This design was run with a modified .lib file in place of the original IHP SG13G2 PDK's. Gate delays, capacitances and power were changed (see the excerpt below), so these are not the results of the original IHP SG13G2. The PDK's .lef, .gds and wire RC files are unchanged.

==> config.mk <==
export PLATFORM = ihp-sg13g2
export DESIGN_NAME = lcd_spi_tx
export DESIGN_NICKNAME = d
export VERILOG_FILES = /design/src/rtl/lcd_spi_tx_pkg.sv /design/src/rtl/lcd_spi_tick.sv /design/src/rtl/lcd_spi_tx.sv
export SDC_FILE = /design/constraint.sdc
export NUM_CORES = 1
export LEC_CHECK = 0
export BUFFER_PORTS_ARGS = -buffer_cell sg13g2_buf_1
export CAP_MARGIN = 30
export CORE_MARGIN = 24
export CORE_UTILIZATION = 40
export CTS_BUF_LIST = sg13g2_buf_8
export DETAILED_ROUTE_END_ITERATION = 12
export LIB_FILES = /design/modified/sg13g2_stdcell_typ_1p20V_25C.lib
export SYNTH_ARGS = -nofsm -noshare
export SYNTH_HDL_FRONTEND = slang
export SYNTH_SLANG_ARGS = --single-unit
==> constraint.sdc <==
create_clock -name clk -period 1.3 [get_ports clk]
set_clock_uncertainty 0.2 [all_clocks]
set_input_delay 0.13 -clock clk [delete_from_list [all_inputs] [get_ports clk]]
set_output_delay 0.13 -clock clk [all_outputs]
set_load 0.02 [all_outputs]
==> src/rtl/lcd_spi_tx_pkg.sv <==
// lcd_spi_tx_pkg: command codes, LCD opcodes and FSM encoding shared by the SPI
// transmitter and the draw controller.
package lcd_spi_tx_pkg;
   localparam logic [1:0] SPI_CMD_COMMAND = 2'b01;
   localparam logic [1:0] SPI_CMD_DATA    = 2'b10;
   localparam logic [7:0] CASET = 8'h2A;
   localparam logic [7:0] RASET = 8'h2B;
   localparam logic [7:0] RAMWR = 8'h2C;
   typedef enum logic [1:0] {ST_IDLE, ST_SETUP, ST_SHIFT, ST_HOLD} spi_state_t;
   function automatic logic cmd_legal(input logic [1:0] cmd);
      return cmd == SPI_CMD_COMMAND || cmd == SPI_CMD_DATA;
   endfunction
endpackage

==> src/rtl/lcd_spi_tick.sv <==
// lcd_spi_tick: HALF_DIV down-counter giving a one-cycle half-period tick.
// A load restarts the count; the first period after a load is one cycle longer.
module lcd_spi_tick #(
   parameter int HALF_DIV = 2
) (
   input  logic clk,
   input  logic reset_n,
   input  logic load,
   input  logic en,
   output logic tick
);
   localparam int W = $clog2(HALF_DIV + 1);
   logic [W-1:0] cnt;
   assign tick = en && cnt == '0;
   always_ff @(posedge clk or negedge reset_n)
      if (!reset_n) cnt <= '0;
      else if (load) cnt <= W'(HALF_DIV);
      else if (tick) cnt <= W'(HALF_DIV - 1);
      else if (en) cnt <= cnt - W'(1);
endmodule

==> src/rtl/lcd_spi_tx.sv <==
// lcd_spi_tx: byte-wide SPI mode-0 transmitter for an LCD panel with D/C line,
// per-byte CS framing and a ready/done handshake.
module lcd_spi_tx
   import lcd_spi_tx_pkg::*;
#(
   parameter int HALF_DIV = 2
) (
   input  logic       clk,
   input  logic       reset_n,
   input  logic       spi_start,
   input  logic [7:0] spi_data,
   input  logic [1:0] spi_cmd,
   output logic       spi_ready,
   output logic       tx_done,
   output logic       cmd_err,
   output logic       lcd_sclk,
   output logic       lcd_mosi,
   output logic       lcd_cs_n,
   output logic       lcd_dc
);
   spi_state_t state, state_nxt;
   logic [6:0] shreg, shreg_nxt;
   logic [3:0] bit_cnt, bit_nxt;
   logic sclk_nxt, mosi_nxt, cs_nxt, dc_nxt, ready_nxt, done_nxt, err_nxt;
   logic load, tick;

   lcd_spi_tick #(.HALF_DIV(HALF_DIV)) u_tick (
      .clk(clk), .reset_n(reset_n), .load(load), .en(state != ST_IDLE), .tick(tick)
   );

   always_comb begin
      state_nxt = state;
      shreg_nxt = shreg;
      bit_nxt = bit_cnt;
      sclk_nxt = lcd_sclk;
      mosi_nxt = lcd_mosi;
      cs_nxt = lcd_cs_n;
      dc_nxt = lcd_dc;
      ready_nxt = spi_ready;
      done_nxt = 1'b0;
      err_nxt = 1'b0;
      load = 1'b0;
      case (state)
         ST_IDLE:
            if (spi_start && cmd_legal(spi_cmd)) begin
               state_nxt = ST_SETUP;
               shreg_nxt = spi_data[6:0];
               mosi_nxt = spi_data[7];
               dc_nxt = spi_cmd[1];
               bit_nxt = '0;
               cs_nxt = 1'b0;
               ready_nxt = 1'b0;
               load = 1'b1;
            end else err_nxt = spi_start;
         ST_SETUP: state_nxt = tick ? ST_SHIFT : ST_SETUP;
         ST_SHIFT:
            if (tick) begin
               sclk_nxt = ~lcd_sclk;
               bit_nxt = bit_cnt + 4'd1;
               // the 16th edge is the last falling edge: no bits left to present
               if (bit_cnt == 4'd15) state_nxt = ST_HOLD;
               else if (lcd_sclk) begin
                  mosi_nxt = shreg[6];
                  shreg_nxt = {shreg[5:0], 1'b0};
               end
            end
         ST_HOLD:
            if (tick) begin
               state_nxt = ST_IDLE;
               cs_nxt = 1'b1;
               mosi_nxt = 1'b0;
               ready_nxt = 1'b1;
               done_nxt = 1'b1;
            end
         default: state_nxt = ST_IDLE;
      endcase
   end

   always_ff @(posedge clk or negedge reset_n)
      if (!reset_n) begin
         state <= ST_IDLE;
         shreg <= '0;
         bit_cnt <= '0;
         lcd_sclk <= 1'b0;
         lcd_mosi <= 1'b0;
         lcd_cs_n <= 1'b1;
         lcd_dc <= 1'b0;
         spi_ready <= 1'b1;
         tx_done <= 1'b0;
         cmd_err <= 1'b0;
      end else begin
         state <= state_nxt;
         shreg <= shreg_nxt;
         bit_cnt <= bit_nxt;
         lcd_sclk <= sclk_nxt;
         lcd_mosi <= mosi_nxt;
         lcd_cs_n <= cs_nxt;
         lcd_dc <= dc_nxt;
         spi_ready <= ready_nxt;
         tx_done <= done_nxt;
         cmd_err <= err_nxt;
      end
endmodule

==> ihp-sg13g2_excerpts/config.mk <==
# Some lines of ihp-sg13g2/config.mk
# The design's config.mk overrides what is set with ?=.
export DONT_USE_CELLS += \
sg13g2_lgcp_1 \
sg13g2_sighold \
sg13g2_slgcp_1 \
sg13g2_dfrbp_2
export CORE_MARGIN ?= 17.5
export PLACE_DENSITY ?= 0.65
export MIN_ROUTING_LAYER    ?= Metal2
export MAX_ROUTING_LAYER    ?= Metal5
==> ihp-sg13g2_excerpts/tech.lef <==
# Some lines of ihp-sg13g2/lef/sg13g2_tech.lef
LAYER Metal1
  TYPE ROUTING ;
  DIRECTION HORIZONTAL ;
  PITCH 0.42 ;
  WIDTH 0.16 ;
END Metal1
LAYER Metal2
  TYPE ROUTING ;
  DIRECTION VERTICAL ;
  PITCH 0.48 ;
  WIDTH 0.20 ;
END Metal2
LAYER Metal3
  TYPE ROUTING ;
  DIRECTION HORIZONTAL ;
  PITCH 0.42 ;
  WIDTH 0.20 ;
END Metal3
LAYER Metal4
  TYPE ROUTING ;
  DIRECTION VERTICAL ;
  PITCH 0.48 ;
  WIDTH 0.20 ;
END Metal4
LAYER Metal5
  TYPE ROUTING ;
  DIRECTION HORIZONTAL ;
  PITCH 0.42 ;
  WIDTH 0.20 ;
END Metal5
# Some lines of ihp-sg13g2/lef/sg13g2_stdcell.lef
SITE CoreSite
  CLASS CORE ;
  SIZE 0.48 BY 3.78 ;
END CoreSite
==> ihp-sg13g2_excerpts/setRC.tcl <==
# Some lines of ihp-sg13g2/setRC.tcl
# kohm/um and pF/um, for estimates until the routed wires are extracted.
set_layer_rc -layer Metal2 -resistance 2.53519E-03 -capacitance 1.69121E-04
set_layer_rc -layer Metal3 -resistance 1.54329E-03 -capacitance 1.82832E-04
set_layer_rc -layer Metal4 -resistance 6.31424E-04 -capacitance 1.66454E-04
set_layer_rc -layer Metal5 -resistance 6.84051E-04 -capacitance 8.57431E-05
set_wire_rc -signal -resistance 2.07259E-03 -capacitance 1.73072E-04
set_wire_rc -clock -resistance 2.48603E-03 -capacitance 1.44812E-04
==> ihp-sg13g2_excerpts/modified/cells.lib <==
/* Modified .lib (not the original IHP SG13G2 values) */
/* An excerpt, not the whole library; the values are the modified ones that the flow read. It holds,
   for a selection of cell families, the type with the most instances after synthesis of run 1. It
   also covers part of the worst setup path after layout of run 1. Delay tables are given for some
   arcs of that path, cut to the rows and columns near its slews and loads. Where several tables fit
   an arc's edges, the slowest sets its delay; tables that set no delay on this path are left out.
   The other tables are samples, cut to their first index points. Everything else is left out. */
/* /design/modified/sg13g2_stdcell_typ_1p20V_25C.lib (modified) */
library (sg13g2_stdcell_typ_1p20V_25C) {
  delay_model : table_lookup;
  capacitive_load_unit (1,pf);
  leakage_power_unit : "1pW";
  time_unit : "1ns";
  voltage_unit : "1V";
  input_threshold_pct_fall : 50;
  input_threshold_pct_rise : 50;
  nom_voltage : 1.2;
  output_threshold_pct_fall : 50;
  output_threshold_pct_rise : 50;
  slew_lower_threshold_pct_fall : 20;
  slew_lower_threshold_pct_rise : 20;
  slew_upper_threshold_pct_fall : 80;
  slew_upper_threshold_pct_rise : 80;
  power_lut_template (POWER_7x7ds1) {
    variable_1 : input_transition_time;
    variable_2 : total_output_net_capacitance;
  }
  lu_table_template (TIMING_DELAY_7x7ds1) {
    variable_1 : input_net_transition;
    variable_2 : total_output_net_capacitance;
  }
  power_lut_template (passive_POWER_7x1ds1) {
    variable_1 : input_transition_time;
  }
  cell (sg13g2_a21oi_1) {
    area : 9.072;
    cell_leakage_power : 61.8176;
    pin (Y) {
      direction : "output";
      function : "!((A1*A2)+B1)";
      timing () {
        related_pin : "A1";
        timing_sense : negative_unate;
        timing_type : combinational;
        cell_rise (TIMING_DELAY_7x7ds1) {
          index_1 ("0.0186, 0.0966");
          index_2 ("0.001, 0.0234");
          values ( \
            "0.0394046, 0.150111", \
            "0.0610242, 0.177376" \
          );
        }
      }
    }
    pin (A1) {
      direction : "input";
      capacitance : 0.00277281;
    }
    pin (A2) {
      direction : "input";
      capacitance : 0.00280553;
    }
    pin (B1) {
      direction : "input";
      capacitance : 0.00264803;
    }
  }
  cell (sg13g2_and3_1) {
    area : 12.7008;
    cell_leakage_power : 117.33;
    pin (X) {
      direction : "output";
      function : "(A*B*C)";
      timing () {
        related_pin : "A";
        timing_sense : positive_unate;
        timing_type : combinational;
        cell_rise (TIMING_DELAY_7x7ds1) {
          index_1 ("0.0186, 0.0966, 0.174");
          index_2 ("0.001, 0.0234");
          values ( \
            "0.0530412, 0.0976497", \
            "0.071803, 0.116713", \
            "0.0854609, 0.131276" \
          );
        }
      }
    }
    pin (A) {
      direction : "input";
      capacitance : 0.00278929;
    }
    pin (B) {
      direction : "input";
      capacitance : 0.00276585;
    }
    pin (C) {
      direction : "input";
      capacitance : 0.00277473;
    }
  }
  cell (sg13g2_buf_1) {
    area : 7.2576;
    pin (X) {
      direction : "output";
      function : "A";
      timing () {
        related_pin : "A";
        timing_sense : positive_unate;
        timing_type : combinational;
        cell_rise (TIMING_DELAY_7x7ds1) {
          index_1 ("0.0186, 0.0966");
          index_2 ("0.001, 0.0234");
          values ( \
            "0.0362817, 0.08418", \
            "0.0605712, 0.108936" \
          );
        }
      }
    }
    pin (A) {
      direction : "input";
      capacitance : 0.00235393;
    }
  }
  cell (sg13g2_buf_4) {
    area : 14.5152;
    cell_leakage_power : 145.062;
    pin (X) {
      direction : "output";
      function : "A";
    }
    pin (A) {
      direction : "input";
      capacitance : 0.00385024;
    }
  }
  cell (sg13g2_dfrbpq_1) {
    area : 48.9888;
    cell_leakage_power : 382.887;
    pin (Q) {
      direction : "output";
      function : "IQ";
      timing () {
        related_pin : "CLK";
        timing_sense : non_unate;
        timing_type : rising_edge;
        cell_rise (TIMING_DELAY_7x7ds1) {
          index_1 ("0.0186, 0.0966, 0.174");
          index_2 ("0.001, 0.0234");
          values ( \
            "0.0969134, 0.137365", \
            "0.120207, 0.161015", \
            "0.136122, 0.176855" \
          );
        }
      }
    }
    pin (CLK) {
      direction : "input";
      capacitance : 0.00340671;
      internal_power () {
        rise_power (passive_POWER_7x1ds1) {
          index_1 ("0.0186, 0.0966");
          values ( \
            "0.00751182, 0.00724914" \
          );
        }
      }
    }
    pin (D) {
      direction : "input";
      capacitance : 0.00174613;
    }
    pin (RESET_B) {
      direction : "input";
      capacitance : 0.00625659;
    }
    ff (IQ,IQN) {
      clear : "RESET_B'";
      clocked_on : "CLK";
      next_state : "D";
    }
  }
  cell (sg13g2_dlygate4sd3_1) {
    area : 16.3296;
    pin (X) {
      direction : "output";
      function : "A";
      timing () {
        related_pin : "A";
        timing_sense : positive_unate;
        timing_type : combinational;
        cell_rise (TIMING_DELAY_7x7ds1) {
          index_1 ("0.0186, 0.0966");
          index_2 ("0.001, 0.0234");
          values ( \
            "0.251887, 0.308757", \
            "0.281538, 0.338436" \
          );
        }
        cell_fall (TIMING_DELAY_7x7ds1) {
          index_1 ("0.0186, 0.0966, 0.174");
          index_2 ("0.001, 0.0234");
          values ( \
            "0.262019, 0.319048", \
            "0.293515, 0.350526", \
            "0.319899, 0.376957" \
          );
        }
      }
    }
    pin (A) {
      direction : "input";
      capacitance : 0.00156182;
    }
  }
  cell (sg13g2_inv_1) {
    area : 5.4432;
    cell_leakage_power : 48.5125;
    pin (Y) {
      direction : "output";
      function : "!(A)";
      timing () {
        related_pin : "A";
        timing_sense : negative_unate;
        timing_type : combinational;
        cell_rise (TIMING_DELAY_7x7ds1) {
          index_1 ("0.0186, 0.0966");
          index_2 ("0.001, 0.0234");
          values ( \
            "0.0203591, 0.0840479", \
            "0.0394351, 0.126105" \
          );
        }
      }
    }
    pin (A) {
      direction : "input";
      capacitance : 0.00338359;
    }
  }
  cell (sg13g2_mux2_1) {
    area : 18.144;
    cell_leakage_power : 100.999;
    pin (X) {
      direction : "output";
      function : "(!S*A0)+(S*A1)";
      timing () {
        related_pin : "S";
        timing_sense : positive_unate;
        timing_type : combinational;
        when : "(!A0 * A1)";
        cell_fall (TIMING_DELAY_7x7ds1) {
          index_1 ("0.0186, 0.0966");
          index_2 ("0.001, 0.0234");
          values ( \
            "0.0681855, 0.109685", \
            "0.0873936, 0.129037" \
          );
        }
      }
      internal_power () {
        related_pin : "S";
        rise_power (POWER_7x7ds1) {
          index_1 ("0.0186, 0.0966");
          index_2 ("0.001, 0.0234");
          values ( \
            "0.00717065, 0.00747132", \
            "0.00709849, 0.00738392" \
          );
        }
      }
    }
    pin (A0) {
      direction : "input";
      capacitance : 0.00294738;
    }
    pin (A1) {
      direction : "input";
      capacitance : 0.00305769;
    }
    pin (S) {
      direction : "input";
      capacitance : 0.00535333;
    }
  }
  cell (sg13g2_nand3_1) {
    area : 9.072;
    cell_leakage_power : 41.8487;
    pin (Y) {
      direction : "output";
      function : "!(A*B*C)";
      timing () {
        related_pin : "B";
        timing_sense : negative_unate;
        timing_type : combinational;
        cell_fall (TIMING_DELAY_7x7ds1) {
          index_1 ("0.0186, 0.0966");
          index_2 ("0.001, 0.0234, 0.039");
          values ( \
            "0.0367872, 0.130164, 0.194334", \
            "0.0547176, 0.153915, 0.218409" \
          );
        }
      }
      internal_power () {
        related_pin : "C";
        rise_power (POWER_7x7ds1) {
          index_1 ("0.0186, 0.0966");
          index_2 ("0.001, 0.0234, 0.039");
          values ( \
            "0.00172299, 0.00173173, 0.0017027", \
            "0.00156745, 0.00165356, 0.00164931" \
          );
        }
      }
    }
    pin (A) {
      direction : "input";
      capacitance : 0.00388769;
    }
    pin (B) {
      direction : "input";
      capacitance : 0.00406281;
    }
    pin (C) {
      direction : "input";
      capacitance : 0.00402188;
    }
  }
  cell (sg13g2_nor2_2) {
    area : 10.8864;
    cell_leakage_power : 71.3202;
    pin (Y) {
      direction : "output";
      function : "!(A+B)";
      timing () {
        related_pin : "A";
        timing_sense : negative_unate;
        timing_type : combinational;
        cell_rise (TIMING_DELAY_7x7ds1) {
          index_1 ("0.0186, 0.0966");
          index_2 ("0.001, 0.0234, 0.039");
          values ( \
            "0.0346672, 0.0934586, 0.133373", \
            "0.0552007, 0.12047, 0.161085" \
          );
        }
      }
    }
    pin (A) {
      direction : "input";
      capacitance : 0.00696398;
    }
    pin (B) {
      direction : "input";
      capacitance : 0.00672518;
    }
  }
  cell (sg13g2_o21ai_1) {
    area : 9.072;
    cell_leakage_power : 78.5168;
    pin (Y) {
      direction : "output";
      function : "!((A1+A2)*B1)";
      timing () {
        related_pin : "A1";
        timing_sense : negative_unate;
        timing_type : combinational;
        cell_rise (TIMING_DELAY_7x7ds1) {
          index_1 ("0.0186, 0.0966");
          index_2 ("0.001, 0.0234");
          values ( \
            "0.0561469, 0.187847", \
            "0.0800926, 0.215067" \
          );
        }
      }
    }
    pin (A1) {
      direction : "input";
      capacitance : 0.00333783;
    }
    pin (A2) {
      direction : "input";
      capacitance : 0.00330719;
    }
    pin (B1) {
      direction : "input";
      capacitance : 0.00317753;
    }
  }
  cell (sg13g2_or2_1) {
    area : 9.072;
    cell_leakage_power : 74.6817;
    pin (X) {
      direction : "output";
      function : "(A+B)";
      timing () {
        related_pin : "A";
        timing_sense : positive_unate;
        timing_type : combinational;
        cell_rise (TIMING_DELAY_7x7ds1) {
          index_1 ("0.0186, 0.0966, 0.174");
          index_2 ("0.001, 0.0234");
          values ( \
            "0.0428387, 0.0929792", \
            "0.0710831, 0.121621", \
            "0.0892977, 0.140497" \
          );
        }
      }
    }
    pin (A) {
      direction : "input";
      capacitance : 0.00274031;
    }
    pin (B) {
      direction : "input";
      capacitance : 0.0025498;
    }
  }
  cell (sg13g2_xnor2_1) {
    area : 14.5152;
    cell_leakage_power : 91.5405;
    pin (Y) {
      direction : "output";
      function : "!(A^B)";
    }
    pin (A) {
      direction : "input";
      capacitance : 0.00668993;
    }
    pin (B) {
      direction : "input";
      capacitance : 0.00605509;
    }
  }
  cell (sg13g2_xor2_1) {
    area : 14.5152;
    pin (X) {
      direction : "output";
      function : "(A^B)";
      timing () {
        related_pin : "A";
        timing_sense : positive_unate;
        timing_type : combinational;
        when : "!B";
        cell_rise (TIMING_DELAY_7x7ds1) {
          index_1 ("0.0186, 0.0966");
          index_2 ("0.001, 0.0234");
          values ( \
            "0.0545949, 0.156286", \
            "0.0826135, 0.18379" \
          );
        }
      }
    }
    pin (A) {
      direction : "input";
      capacitance : 0.00683687;
    }
    pin (B) {
      direction : "input";
      capacitance : 0.00611138;
    }
  }
}
Results with the modified .lib:
* Yosys cells after proc, flatten, opt, wreduce, memory -nomap -nowiden
Cells that the tools add are included.
** Word-level totals
- Register bits :: 21
- Latch bits :: 0
- Bits in writable memories :: 0
- ROM bits :: 0
- Bits of input ports :: 13
- Word-level logic and storage cells :: 74
- Memories :: 0
** Cells by class
- $add $sub $neg :: 2
- $mul :: 0
- Divide/modulo/power cells :: 0
- Order comparisons :: 0
- Eq/ne operators :: 12
- Shift operators :: 0
- Multiplexer cells :: 32
- Bitwise gates (word level) :: 1
- Reduce and logical (&&, ||, !) cells :: 17
** Operators with widths (number)
- 7-bit 2-to-1 mux :: 4
- 2-bit 2-to-1 mux :: 8
- 7-bit one-hot mux with 2 select lines :: 1
- 1-bit 2-to-1 mux :: 13
- 2-bit inequality test, second input constant :: 6
- 4-bit 2-to-1 mux :: 2
- 2-bit one-hot mux with 4 select lines :: 1
- 4-bit one-hot mux with 2 select lines :: 1
- 2-bit == test, second input constant :: 3
- 3-bit AND reduction :: 2
- 6-bit AND reduction :: 1
- 2-bit nonzero test :: 3
- 3-bit nonzero test :: 2
- 5-bit AND reduction :: 1
- 4-bit by 1-bit adder with 4-bit output, second input constant :: 1
- 2-bit by 1-bit == test with 1-bit output, second input constant :: 2
- 4-bit == test, second input constant :: 1
- 2-bit zero test :: 2
- 2-bit AND reduction :: 2
- 4-bit AND reduction :: 1
- 1-bit one-hot mux with 3 select lines :: 1
- 1-bit logical AND :: 2
- 1-bit one-hot mux with 2 select lines :: 1
- 2-bit by 1-bit subtractor with 2-bit output, second input constant :: 1
- 2 further kinds :: 2

* Depth between registers and ports, before layout
Gate-level depths: netlist of run 1.
- Depth in word-level cells :: 6
- Gate-level depth with buffers :: 6
- Mapped depth without buffers :: 4

* By module
From an unflattened synthesis of run 1, not the netlist that was laid out.
** Second synthesis, totals
- Cell total of the unflattened synthesis :: 105
- Area total of the unflattened synthesis :: 1808.9 sq um
** Modules (own cells, without submodules)
- lcd_spi_tx :: times used 1, cells an instance 98, area each 1658.3 sq um, sequential area each 930.8 sq um
- lcd_spi_tick :: times used 1, cells an instance 7, area each 150.6 sq um, sequential area each 98.0 sq um

* Worst setup path after synthesis of run 1
No wires, ideal clock.
- Path kind :: register to register
- Start :: register state[1]
- End :: register shreg[1]
- Library setup time :: 73 ps
- Arrival time :: 565 ps
- Data required time :: 1027 ps
- Path slack :: 462 ps
- Cell stages (with the launch flop) :: 6
- Buffers on the path :: 1
- Path through :: dfrbpq_1 > buf_8 > nor2b_2 > nand4_1 > nand2_2 > mux2_1
** Between the ends
- Cells in the longest elaborated chain, start to end :: 4
- Elaborated cells between the ends (all ways) :: 11
- Those cells by class :: 5 x eq/ne; 1 x mux; 5 x reduce/logical
** RTL lines
- from (decl) :: line lcd_spi_tx.sv:21 : spi_state_t state, state_nxt;
- from (signal assigned) :: line lcd_spi_tx.sv:92 : state <= state_nxt;
- 2-bit nonzero test :: line lcd_spi_tx.sv:28 : .clk(clk), .reset_n(reset_n), .load(load), .en(state != ST_IDLE), .tick(tick)
- 1-bit logical AND :: line lcd_spi_tick.sv:14 : assign tick = en && cnt == '0;
- 2-bit inequality test (no source line)
- 5-bit AND reduction (no source line)
- to (signal assigned) :: line lcd_spi_tx.sv:93 : shreg <= shreg_nxt;
- to (decl) :: line lcd_spi_tx.sv:22 : logic [6:0] shreg, shreg_nxt;
Several ways; a longest one is shown, not always the timed one.
A chain may end at the register's enable or synchronous reset.

* Worst setup path in the final report of run 1
- Start :: input spi_cmd[1]
- End :: register lcd_dc
** Between the ends
- Cells in the longest elaborated chain, start to end :: 4
- Elaborated cells between the ends (all ways) :: 5
- Those cells by class :: 2 x eq/ne; 3 x reduce/logical
** RTL lines
- from (decl) :: line lcd_spi_tx.sv:12 : input logic [1:0] spi_cmd,
- 2-bit by 1-bit == test with 1-bit output or 2-bit == test (tied branches) :: line lcd_spi_tx_pkg.sv:11 : return cmd == SPI_CMD_COMMAND || cmd == SPI_CMD_DATA;
- 1-bit logical OR :: line lcd_spi_tx_pkg.sv:11
- 1-bit logical AND :: line lcd_spi_tx.sv:45 : if (spi_start && cmd_legal(spi_cmd)) begin
- 2-bit AND reduction (no source line)
- to (signal assigned) :: line lcd_spi_tx.sv:98 : lcd_dc <= dc_nxt;
- to (decl) :: line lcd_spi_tx.sv:19 : output logic lcd_dc
Several ways; a longest one is shown, not always the timed one.

* The excerpt's cells in the synthesized netlist of run 1
** Instances and area
- dfrbpq_1 :: number 21, total area 1028.8 sq um
- mux2_1 :: number 13, total area 235.9 sq um
- nand3_1 :: number 8, total area 72.6 sq um
- o21ai_1 :: number 8, total area 72.6 sq um
- inv_1 :: number 5, total area 27.2 sq um
- xnor2_1 :: number 4, total area 58.1 sq um
- a21oi_1 :: number 3, total area 27.2 sq um
- buf_4 :: number 2, total area 29.0 sq um
- and3_1 :: number 2, total area 25.4 sq um
- nor2_2 :: number 2, total area 21.8 sq um
- xor2_1 :: number 1, total area 14.5 sq um
- or2_1 :: number 1, total area 9.1 sq um
- buf_1 :: number 1, total area 7.3 sq um
- types not in the excerpt (11) :: number 20, total area 212.2 sq um
- all cells :: number 91, total area 1841.5 sq um

* Slew, load and delay along the final worst setup path of run 1
Loads are pin plus wire capacitance. Wire resistance can move a delay away from a plain table lookup.
** Start of the path
- Path kind :: input to register
- Arrival at the input port :: 0.1300 ns
** Arcs
- dlygate4sd3_1 :: arc A -> X, transitions rise -> rise, wire delay to the input 0.0000 ns, slew at the input 0.0001 ns, fanout 1, load capacitance 0.0036 pF, arc delay 0.2514 ns
- buf_1 :: arc A -> X, transitions rise -> rise, wire delay to the input 0.0000 ns, slew at the input 0.0268 ns, fanout 2, load capacitance 0.0119 pF, arc delay 0.0621 ns
- xor2_1 :: arc A -> X, transitions rise -> rise, wire delay to the input 0.0001 ns, slew at the input 0.0413 ns, fanout 2, load capacitance 0.0094 pF, arc delay 0.1009 ns
- nand3_1 :: arc B -> Y, transitions rise -> fall, wire delay to the input 0.0001 ns, slew at the input 0.0780 ns, fanout 2, load capacitance 0.0080 pF, arc delay 0.0809 ns
- buf_1 :: arc A -> X, transitions fall -> fall, wire delay to the input 0.0001 ns, slew at the input 0.0646 ns, fanout 4, load capacitance 0.0226 pF, arc delay 0.0918 ns
- mux2_1 :: arc S -> X, transitions fall -> fall, wire delay to the input 0.0002 ns, slew at the input 0.0569 ns, fanout 1, load capacitance 0.0024 pF, arc delay 0.0803 ns
- dlygate4sd3_1 :: arc A -> X, transitions fall -> fall, wire delay to the input 0.0000 ns, slew at the input 0.0211 ns, fanout 1, load capacitance 0.0030 pF, arc delay 0.2680 ns
** At the end point
- Arrival time :: 1.0660 ns
- Data required time :: 1.1288 ns
- Path slack :: 0.0628 ns

Results with the modified .lib:
==> impl_metrics.toml, run 1 <==
[die]
num_rows = 17
num_tap_cells = 0
design.die.area_um2 = 13400
initial_utilization = 0.423
die_span_in_y_um = 116
io-pin-count = 20
die-width_um = 116
core_region_area_um2 = 4350

[finish]
total_of_fill_cells_in_the_finished_design = 242
antenna_cells = 0
syn_to_final_growth_pct = 25.7
postLayoutCellArea_um2 = 2320
layout.cells.non_filler = 135
fin_util = 0.532
post_route_cells_drive_above_1_share = 0.0667
final_layout_net_count = 147

[clock_network]
numCtsBuffers = 5
skew_pair_late_insertion_delay_ns = 0.10
clkSinkCount = 21
clkSlewWorstSetupHoldPaths_ns = 0.02
cts-root-to-sink-buffers = 2
cts-htree-levels = 2
tritoncts = "built"
cts_root_buffer = "sg13g2_buf_8"
cts_repair_resize_count = 0

[place]
gp_routability_congestion = 0.496
postPlaceCellArea_um2 = 1980
dp.cells = 114
dp.final_hpwl_um = 2280
detailedPlace.worstSlack_ns = 0.308
port_buffers = 19

[yosys]
yosys.cell_types.count = 24
synth.net_count = 104
synth_area_leaders = "sg13g2_dfrbpq_1 (56%), sg13g2_mux2_1 (13%), sg13g2_nand3_1 (3.9%)"
post-synth-top-count-cell = "sg13g2_dfrbpq_1"
yosys.area.top_type_share = 0.559
synthFlopType = "sg13g2_dfrbpq_1"
post_synth_most_frequent_cells = "sg13g2_dfrbpq_1 (21), sg13g2_mux2_1 (13), sg13g2_nand3_1 (8), sg13g2_o21ai_1 (8)"
synth_area_leader_cell = "sg13g2_dfrbpq_1"
seq_area_frac_synth = 0.559
yosys_register_bits = 21
ys.warnings.count = 1
syn-instance-count = 91
avgSynthCellArea_um2 = 20.2
netlist_area_before_placement_um2 = 1840

[power_and_ir_drop]
leakagePower_nw = 87.3
power.ir.vdd_worst_uv = 6770
p_total_mw = 2.42
p_sw_uw = 724
power.switching_fraction = 0.299
power.share.sequential = 0.416
power.density_nw_per_um2 = 1050
comb_power_share = 0.362
internal_power_mw = 1.70
share_clk_of_total_power = 0.221

[sta]
timing.final.ws_setup_ns = 0.0628
final.min_clock_period_ns = 1.24
rsz0062_at_grt = "false"
final.period_utilization = 0.952
maxSlewViolCount = 0
timing.slew.headroom = 0.922
report.final.setup_viol = 0
finalSetupTns_ns = 0
max_slew.worst_pin.slew_ns = 0.194
max_fanout_violation_count = 0
fin_hold_ws_ns = 0.00111
finalHoldViolCount = 0
clock.fmax_mhz = 808

[min_path]
worst_hold_path_cells = 1
hold_path.startpoint = "lcd_sclk"
hold_path_class = "flop to flop"

[route]
drtIter0Drc = 86
antenna_violating_nets_post_route = 0
drt-total-wl_um = 3170
dr.pass1.iters = 4
drc = 0
route.detailed.vias_per_inst = 5.80
wl_per_cell_um = 23.5
routed-via-count = 783

[grt]
overflow = 0
grt_max_degree = 9
grt_pass1_wl_um = 5340
grt.busiest_layer = "Metal2"
global_route.usage.metal2 = 0.0981
antenna_found_initial = 0
grt_usage = 0.0362
first_global_vias = 849
fraction_of_metal3_tracks_used_by_global_routing = 0.0522
groute.layer.metal4.usage = 0

[critical_path]
r2r_start = "state[0]"
path_buf_inv = 4
crit_chain = "dlygate4sd3_1 > buf_1 > xor2_1 > nand3_1 > buf_1 > mux2_1 > dlygate4sd3_1"
start_kind = "primary input"
highest_net_fanout_along_the_worst_path = 4
critical-path-slowest-cell = "sg13g2_dlygate4sd3_1"
cpLargestDelayFamily = "buffers and inverters"
register_to_register_path_depth = 5
required_ns = 1.13
cp_data_arrival_time_ns = 1.07
max_stage_delay_ns = 0.27
timing.critical_path.from = "spi_cmd[1]"
worst-setup-path-type = "primary input to flop"
worst_setup_path_end_kind = "flop"
worst-path-stages = 7

[status]
status = "complete, no violations"

[flow_run]
max-cap-violations = 0
[what timing repair did]
item,CTS,global route
setup buffers,0,1
hold endpoints to repair,10,0
setup endpoints to repair,0,1
hold buffers,12,0
[layer usage]
layer	wire, um	part of all wire	vias up
Metal1	-	-	427
Metal2	1810	0.57	342
Metal3	1310	0.41	14
Metal4	57	0.018	0
Metal5	0	0	-
[logic make-up after synthesis]
logic type,share of synthesized area
XOR/XNOR,0.0394
AND/OR/NAND/NOR,0.161
multiplexers,0.128
buffers and inverters,0.0473
flip-flops,0.559
AO/OA/AOI/OAI,0.0660
[power by group through the flow]
stage | Combinational [mW] | Sequential (mW) | Clock [mW]
2_1_floorplan | 0.536 | 1.02 | 0
6_report | 0.878 | 1.01 | 0.537
5_1_grt | 0.972 | 1.04 | 0.570
4_1_cts | 0.880 | 1.01 | 0.545
3_5_place_dp | 0.679 | 1.02 | 0
3_3_place_gp | 0.678 | 1.01 | 0
[state kept, by name, summed over array words and instances (netlist names)]
register,count
lcd_mosi,1
lcd_dc,1
u_tick.cnt,2
tx_done,1
bit_cnt,4
lcd_cs_n,1
cmd_err,1
shreg,7
lcd_sclk,1
state,2
[path summary, 6_finish.rpt]
path,to,slack [ns]
worst max-delay path,lcd_dc,0.06
worst min-delay path,lcd_sclk,0.001
worst max register to register,lcd_dc,0.23
worst min register to register,lcd_sclk,0.001
max in group asynchronous,shreg[2],0.62
min in group asynchronous,lcd_mosi,0.06
[worst reg2reg max path, stage by stage, from the launching register on]
cell and delay (ns):
sg13g2_dfrbpq_1 0.16, sg13g2_nor2_2 0.12, sg13g2_nand3_1 0.09, sg13g2_buf_1 0.09
sg13g2_mux2_1 0.08, sg13g2_dlygate4sd3_1 0.27
[cell usage in the layout, fill, tap and decap left out]
master,instances
sg13g2_inv_1,8
sg13g2_o21ai_1,8
sg13g2_xor2_1,1
sg13g2_or2_1,1
sg13g2_nor3_1,1
sg13g2_buf_8,5
sg13g2_a22oi_1,2
sg13g2_nand2b_1,1
sg13g2_nand4_1,5
sg13g2_dfrbpq_1,21
sg13g2_nand2_2,1
sg13g2_nor4_1,1
sg13g2_a21oi_1,3
sg13g2_nand2_1,4
sg13g2_nand3b_1,1
sg13g2_dlygate4sd3_1,12
sg13g2_and2_1,2
sg13g2_buf_1,28
sg13g2_nand3_1,8
sg13g2_mux2_1,13
sg13g2_xnor2_1,4
sg13g2_and3_1,2
sg13g2_nor2b_2,1
sg13g2_nor2_2,2
[final cells by class]
class                           instances  area, um^2  area share
Sequential cell                        21        1030       0.444
Multi-Input combinational cell         61         726       0.313
Timing Repair Buffer                   40         399       0.172
Clock buffer                            5         118      0.0509
Inverter                                5        27.2      0.0118
Clock inverter                          3        16.3     0.00705
Power figures use the tool's default switching activity.
==> run 2: changes to the inputs <==
- REMOVE_ABC_BUFFERS: default -> 1
Results with the modified .lib:
==> impl_metrics.toml, run 2 (synthesized netlist as in run 1, its figures left out) <==
[status]
status = "finished with violations"
failed_checks = "hold timing"

[finish]
final_layout_net_count = 142
mostFrequentLayoutCells = "sg13g2_buf_1 (26), sg13g2_dfrbpq_1 (21), sg13g2_mux2_1 (13)"
largest_register_ffs = 7
syn_to_final_growth_pct = 22.3
most_common_library_cell_in_the_layout_ignoring_fill_and_taps = "sg13g2_buf_1"
antenna_cells = 0
post_route_cells_drive_above_1_share = 0.0692
largestRegisters = "shreg x7, bit_cnt x4"
top_register = "shreg"
postLayoutCellArea_um2 = 2250
fin_util = 0.518
layout.cells.non_filler = 130

[critical_path]
highest_net_fanout_along_the_worst_path = 4
start_kind = "primary input"
worst-setup-path-type = "primary input to flop"
cp_data_arrival_time_ns = 1.07
required_ns = 1.13
worst_setup_path_end_kind = "flop"

[route]
routed_length_on_metal2_um = 1770
metal3_wirelength_um = 1310
drc = 0
metal4_wirelength_um = 80
wl_per_cell_um = 24.3
antenna_violating_nets_post_route = 0
routed-via-count = 768
drt-total-wl_um = 3160
drtIter0Drc = 60
dr.pass1.iters = 4
route.detailed.vias_per_inst = 5.91

[clock_network]
clkSlewWorstSetupHoldPaths_ns = 0.02
numCtsBuffers = 5
cts-htree-levels = 2
tritoncts = "built"
cts-root-to-sink-buffers = 2
cts_root_buffer = "sg13g2_buf_8"
clkSinkCount = 21
post_cts.repair.setup_buffers = 0
skew_pair_late_insertion_delay_ns = 0.10

[grt]
grt_pass1_wl_um = 5190
first_global_vias = 831
grt_usage = 0.0357
overflow = 0
grt_max_degree = 9
antenna_found_initial = 0

[place]
port_buffers = 19
detailedPlace.worstSlack_ns = 0.262
dp.cells = 113
postPlaceCellArea_um2 = 1970
gp_routability_congestion = 0.501
dp.final_hpwl_um = 2440

[power_and_ir_drop]
power.density_nw_per_um2 = 1050
leakagePower_nw = 90.4
power.ir.vdd_worst_uv = 6480

[sta]
finalHoldViolCount = 1
max_fanout_violation_count = 0
final.min_clock_period_ns = 1.23
clock.fmax_mhz = 810
final.period_utilization = 0.950
timing.slew.headroom = 0.926
fin_hold_ws_ns = -0.000321
finalSetupTns_ns = 0
maxSlewViolCount = 0
rsz0062_at_grt = "false"
report.final.setup_viol = 0
timing.final.ws_setup_ns = 0.0650
max_slew.worst_pin.slew_ns = 0.186

[die]
num_rows = 17
die_span_in_y_um = 116
core_region_area_um2 = 4350
io-pin-count = 20
die-width_um = 116
initial_utilization = 0.423
design.die.area_um2 = 13400
num_tap_cells = 0

[min_path]
hold_path_class = "flop to flop"

[flow_run]
max-cap-violations = 0
[run 2: critical path, cell delays in order]
cell and delay, ns:
sg13g2_dlygate4sd3_1 0.25, sg13g2_buf_1 0.06, sg13g2_xor2_1 0.15, sg13g2_nand3_1 0.12, sg13g2_mux2_1 0.09, sg13g2_dlygate4sd3_1 0.27
[run 2: final cells by class]
cell class | count | area, um^2
clock inverters | 3 | 16.3
repair buffers | 35 | 336
multi-input cells | 61 | 726
clock buffers | 5 | 118
flip-flops and latches | 21 | 1030
inverters | 5 | 27.2
fillers | 237 | 2100
[run 2: worst paths after layout]
| kind | from | end | slack [ns] | cells past startpoint |
|---|---|---|---|---|
| worst max-delay path | spi_cmd[1] | lcd_dc | 0.07 | 6 |
| worst min-delay path | shreg[5] | shreg[5] | -0.0003 | 1 |
| worst max register to register | state[0] | lcd_dc | 0.29 | 4 |
| worst min register to register | shreg[5] | shreg[5] | -0.0003 | 1 |
| max in group asynchronous | reset_n | u_tick.cnt[1] | 0.65 | 2 |
| min in group asynchronous | reset_n | shreg[4] | 0.03 | 1 |
[run 2: timing repair]
action	CTS	global route
hold endpoints to repair	8	0
gates resized for setup	0	0
hold buffers	9	0
[run 2: where the power goes]
part	internal (mW)	switching (mW)	total, mW
logic	0.420	0.388	0.808
clock network	0.348	0.187	0.536
registers	0.868	0.159	1.03
total	1.64	0.734	2.37
[run 2: layer usage]
layer   global-route usage  vias up  part of all wire
Metal1                   -      415                 -
Metal2              0.0937      340              0.56
Metal3              0.0538       13              0.42
Metal4                   0        0             0.025
Metal5                   0        -                 0
[run 2: metrics by stage]
step           hold slack, ns  power, mW
4_1_cts              0.000290       2.38
6_report            -0.000321       2.37
3_3_place_gp          -0.0154       1.68
3_5_place_dp          -0.0155       1.71
2_1_floorplan         -0.0266       1.48
5_1_grt               0.00454       2.52
==> run 3: changes to the inputs <==
--- a/config.mk
+++ b/config.mk
@@ -6,4 +6,6 @@
 export NUM_CORES = 1
 export LEC_CHECK = 0
+export ABC_AREA = 1
+export ABC_CLOCK_PERIOD_IN_PS = 1300
 export BUFFER_PORTS_ARGS = -buffer_cell sg13g2_buf_1
 export CAP_MARGIN = 30
==> constraint.sdc (replaced) <==
create_clock -name clk -period 1.3 [get_ports clk]
set_clock_uncertainty 0.2 [all_clocks]
set_input_delay 0.13 -clock clk [delete_from_list [all_inputs] [get_ports clk]]
set_output_delay 0.13 -clock clk [all_outputs]
set_load 0.1 [all_outputs]
Results with the modified .lib:
==> impl_metrics.toml, run 3 <==
[min_path]
hold_path_class = "flop to flop"

[die]
num_tap_cells = 0
die_span_in_y_um = 118
core_region_area_um2 = 4500
design.die.area_um2 = 14000
initial_utilization = 0.441
die-width_um = 118
num_rows = 17
io-pin-count = 20

[clock_network]
cts_repair_resize_count = 0
tritoncts = "built"
numCtsBuffers = 5
clkSinkCount = 21
cts-htree-levels = 2
clkSlewWorstSetupHoldPaths_ns = 0.02
skew_pair_late_insertion_delay_ns = 0.10
cts-root-to-sink-buffers = 2
cts_root_buffer = "sg13g2_buf_8"

[critical_path]
max_stage_delay_ns = 0.25
critical-path-slowest-cell = "sg13g2_dlygate4sd3_1"
cp_data_arrival_time_ns = 0.99
highest_net_fanout_along_the_worst_path = 7
worst_setup_path_end_kind = "flop"
start_kind = "primary input"
required_ns = 1.13
crit_chain = "dlygate4sd3_1 > buf_1 > inv_4 > nand2b_2 > nand3_1 > nor2_2 > inv_4 > and2_1 > nand2_2 > nand2_2"
worst-setup-path-type = "primary input to flop"

[yosys]
synthFlopType = "sg13g2_dfrbpq_1"
netlist_area_before_placement_um2 = 1980
synth_area_leader_cell = "sg13g2_dfrbpq_1"
avgSynthCellArea_um2 = 15.4
yosys.area.top_type_share = 0.518
seq_area_frac_synth = 0.518
ys.warnings.count = 1
post-synth-top-count-cell = "sg13g2_nand2_1"
yosys_register_bits = 21
yosys.cell_types.count = 22
syn-instance-count = 129
post_synth_most_frequent_cells = "sg13g2_nand2_1 (22), sg13g2_dfrbpq_1 (21), sg13g2_inv_1 (13), sg13g2_o21ai_1 (13)"
synth_area_leaders = "sg13g2_dfrbpq_1 (52%), sg13g2_nand2_1 (8.0%), sg13g2_nand2_2 (6.6%)"

[sta]
maxSlewViolCount = 0
finalSetupTns_ns = 0
final.min_clock_period_ns = 1.16
clock.fmax_mhz = 861
rsz0062_at_grt = "false"
report.final.setup_viol = 0
max_slew.worst_pin.slew_ns = 0.314
timing.slew.headroom = 0.875
finalHoldViolCount = 0
max_fanout_violation_count = 0
final.period_utilization = 0.893

[power_and_ir_drop]
leakagePower_nw = 88.5
power.ir.vdd_worst_uv = 16100
p_total_mw = 2.76
power.density_nw_per_um2 = 1130

[finish]
largestRegisters = "shreg x7, bit_cnt x4"
syn_to_final_growth_pct = 22.8
top_register = "shreg"
post_route_cells_drive_above_1_share = 0.161
antenna_cells = 0
total_of_fill_cells_in_the_finished_design = 257
largest_register_ffs = 7
mostFrequentLayoutCells = "sg13g2_nand2_1 (22), sg13g2_buf_1 (22), sg13g2_dfrbpq_1 (21)"
final_layout_net_count = 180

[route]
wl_per_cell_um = 19.9
dr.pass1.iters = 4
antenna_violating_nets_post_route = 0
drc = 0
drt-total-wl_um = 3340
drtIter0Drc = 78
routed-via-count = 886
route.detailed.vias_per_inst = 5.27

[place]
dp.final_hpwl_um = 2550
gp_routability_congestion = 0.508
port_buffers = 19

[grt]
grt_pass1_wl_um = 5670
first_global_vias = 946
overflow = 0
grt_max_degree = 9
antenna_found_initial = 0
grt_usage = 0.0369

[status]
status = "complete, no violations"

[flow_run]
max-cap-violations = 0
run 3: changes by cell type after synthesis, sizes merged, moves of 5 or more:
cell	previous run	this run
inv	5	17
mux2	13	0
nand2	5	34
nand2b	1	13
nor2	2	8
o21ai	8	13
run 3: logic make-up (layout without fill, tap and decap cells):
family	count (synthesis)	in the layout	synth area share
AO/OA/AOI/OAI	21	21	0.0978
XOR/XNOR	2	2	0.0146
buffers and inverters	20	59	0.0750
flip-flops	21	21	0.518
AND/OR/NAND/NOR	65	65	0.294
run 3: path summary, 6_finish.rpt:
kind / start / endpoint / slack (ns) / cells after the start
min in group asynchronous: reset_n / shreg[0] / 0.07 / 1
worst min-delay path: bit_cnt[1] / bit_cnt[1] / 0.002 / 2
worst max register to register: state[0] / shreg[0] / 0.33 / 7
worst max-delay path: spi_cmd[1] / shreg[0] / 0.14 / 10
max in group asynchronous: reset_n / lcd_mosi / 0.61 / 2
worst min register to register: bit_cnt[1] / bit_cnt[1] / 0.002 / 2
run 3: final cells by class:
| class | count | area [um^2] | share of cell area |
|---|---|---|---|
| sequential | 21 | 1030 | 0.422 |
| multi-input combinational | 88 | 807 | 0.331 |
| timing repair buffer | 34 | 356 | 0.146 |
| clock buffer | 5 | 118 | 0.0484 |
| inverter | 17 | 111 | 0.0454 |
| clock inverter | 3 | 16.3 | 0.00670 |
run 3: worst max-delay path, delay by kind of cell:
| kind | cells | cell delay (ns) |
|---|---|---|
| AND/OR/NAND/NOR | 6 | 0.44 |
| buffers and inverters | 4 | 0.43 |
run 3: timing repair:
action                                 4_1_cts  5_1_grt
hold buffers                                12        0
setup buffers                                0        0
endpoints found under the hold margin       11        0
run 3: per-stage QoR:
stage / hold WS (ns) / utilization / cell area [um^2] / std cells / setup slack (ns)
2_1_floorplan: -0.0282 / - / 1950 / 126 / 0.213
3_3_place_gp: -0.0234 / 0.468 / 2110 / 148 / 0.324
3_5_place_dp: -0.0238 / 0.468 / 2110 / 148 / 0.292
4_1_cts: 0.00269 / 0.541 / 2440 / 168 / 0.142
5_1_grt: 0.0124 / 0.541 / 2440 / 168 / 0.0683
6_report: 0.00199 / 0.541 / 2440 / 168 / 0.139
run 3: per-layer routing:
layer | track usage | routed length, um | vias up
Metal5 | 0 | 0 | -
Metal4 | 0 | 76 | 0
Metal3 | 0.0648 | 1580 | 15
Metal2 | 0.0848 | 1680 | 374
Metal1 | - | - | 497
run 3: power breakdown:
part           internal [mW]  switching [mW]  total (mW)
sequential             0.873           0.116       0.990
clock                  0.348           0.185       0.534
combinational          0.429           0.809        1.24
total                   1.65            1.11        2.76
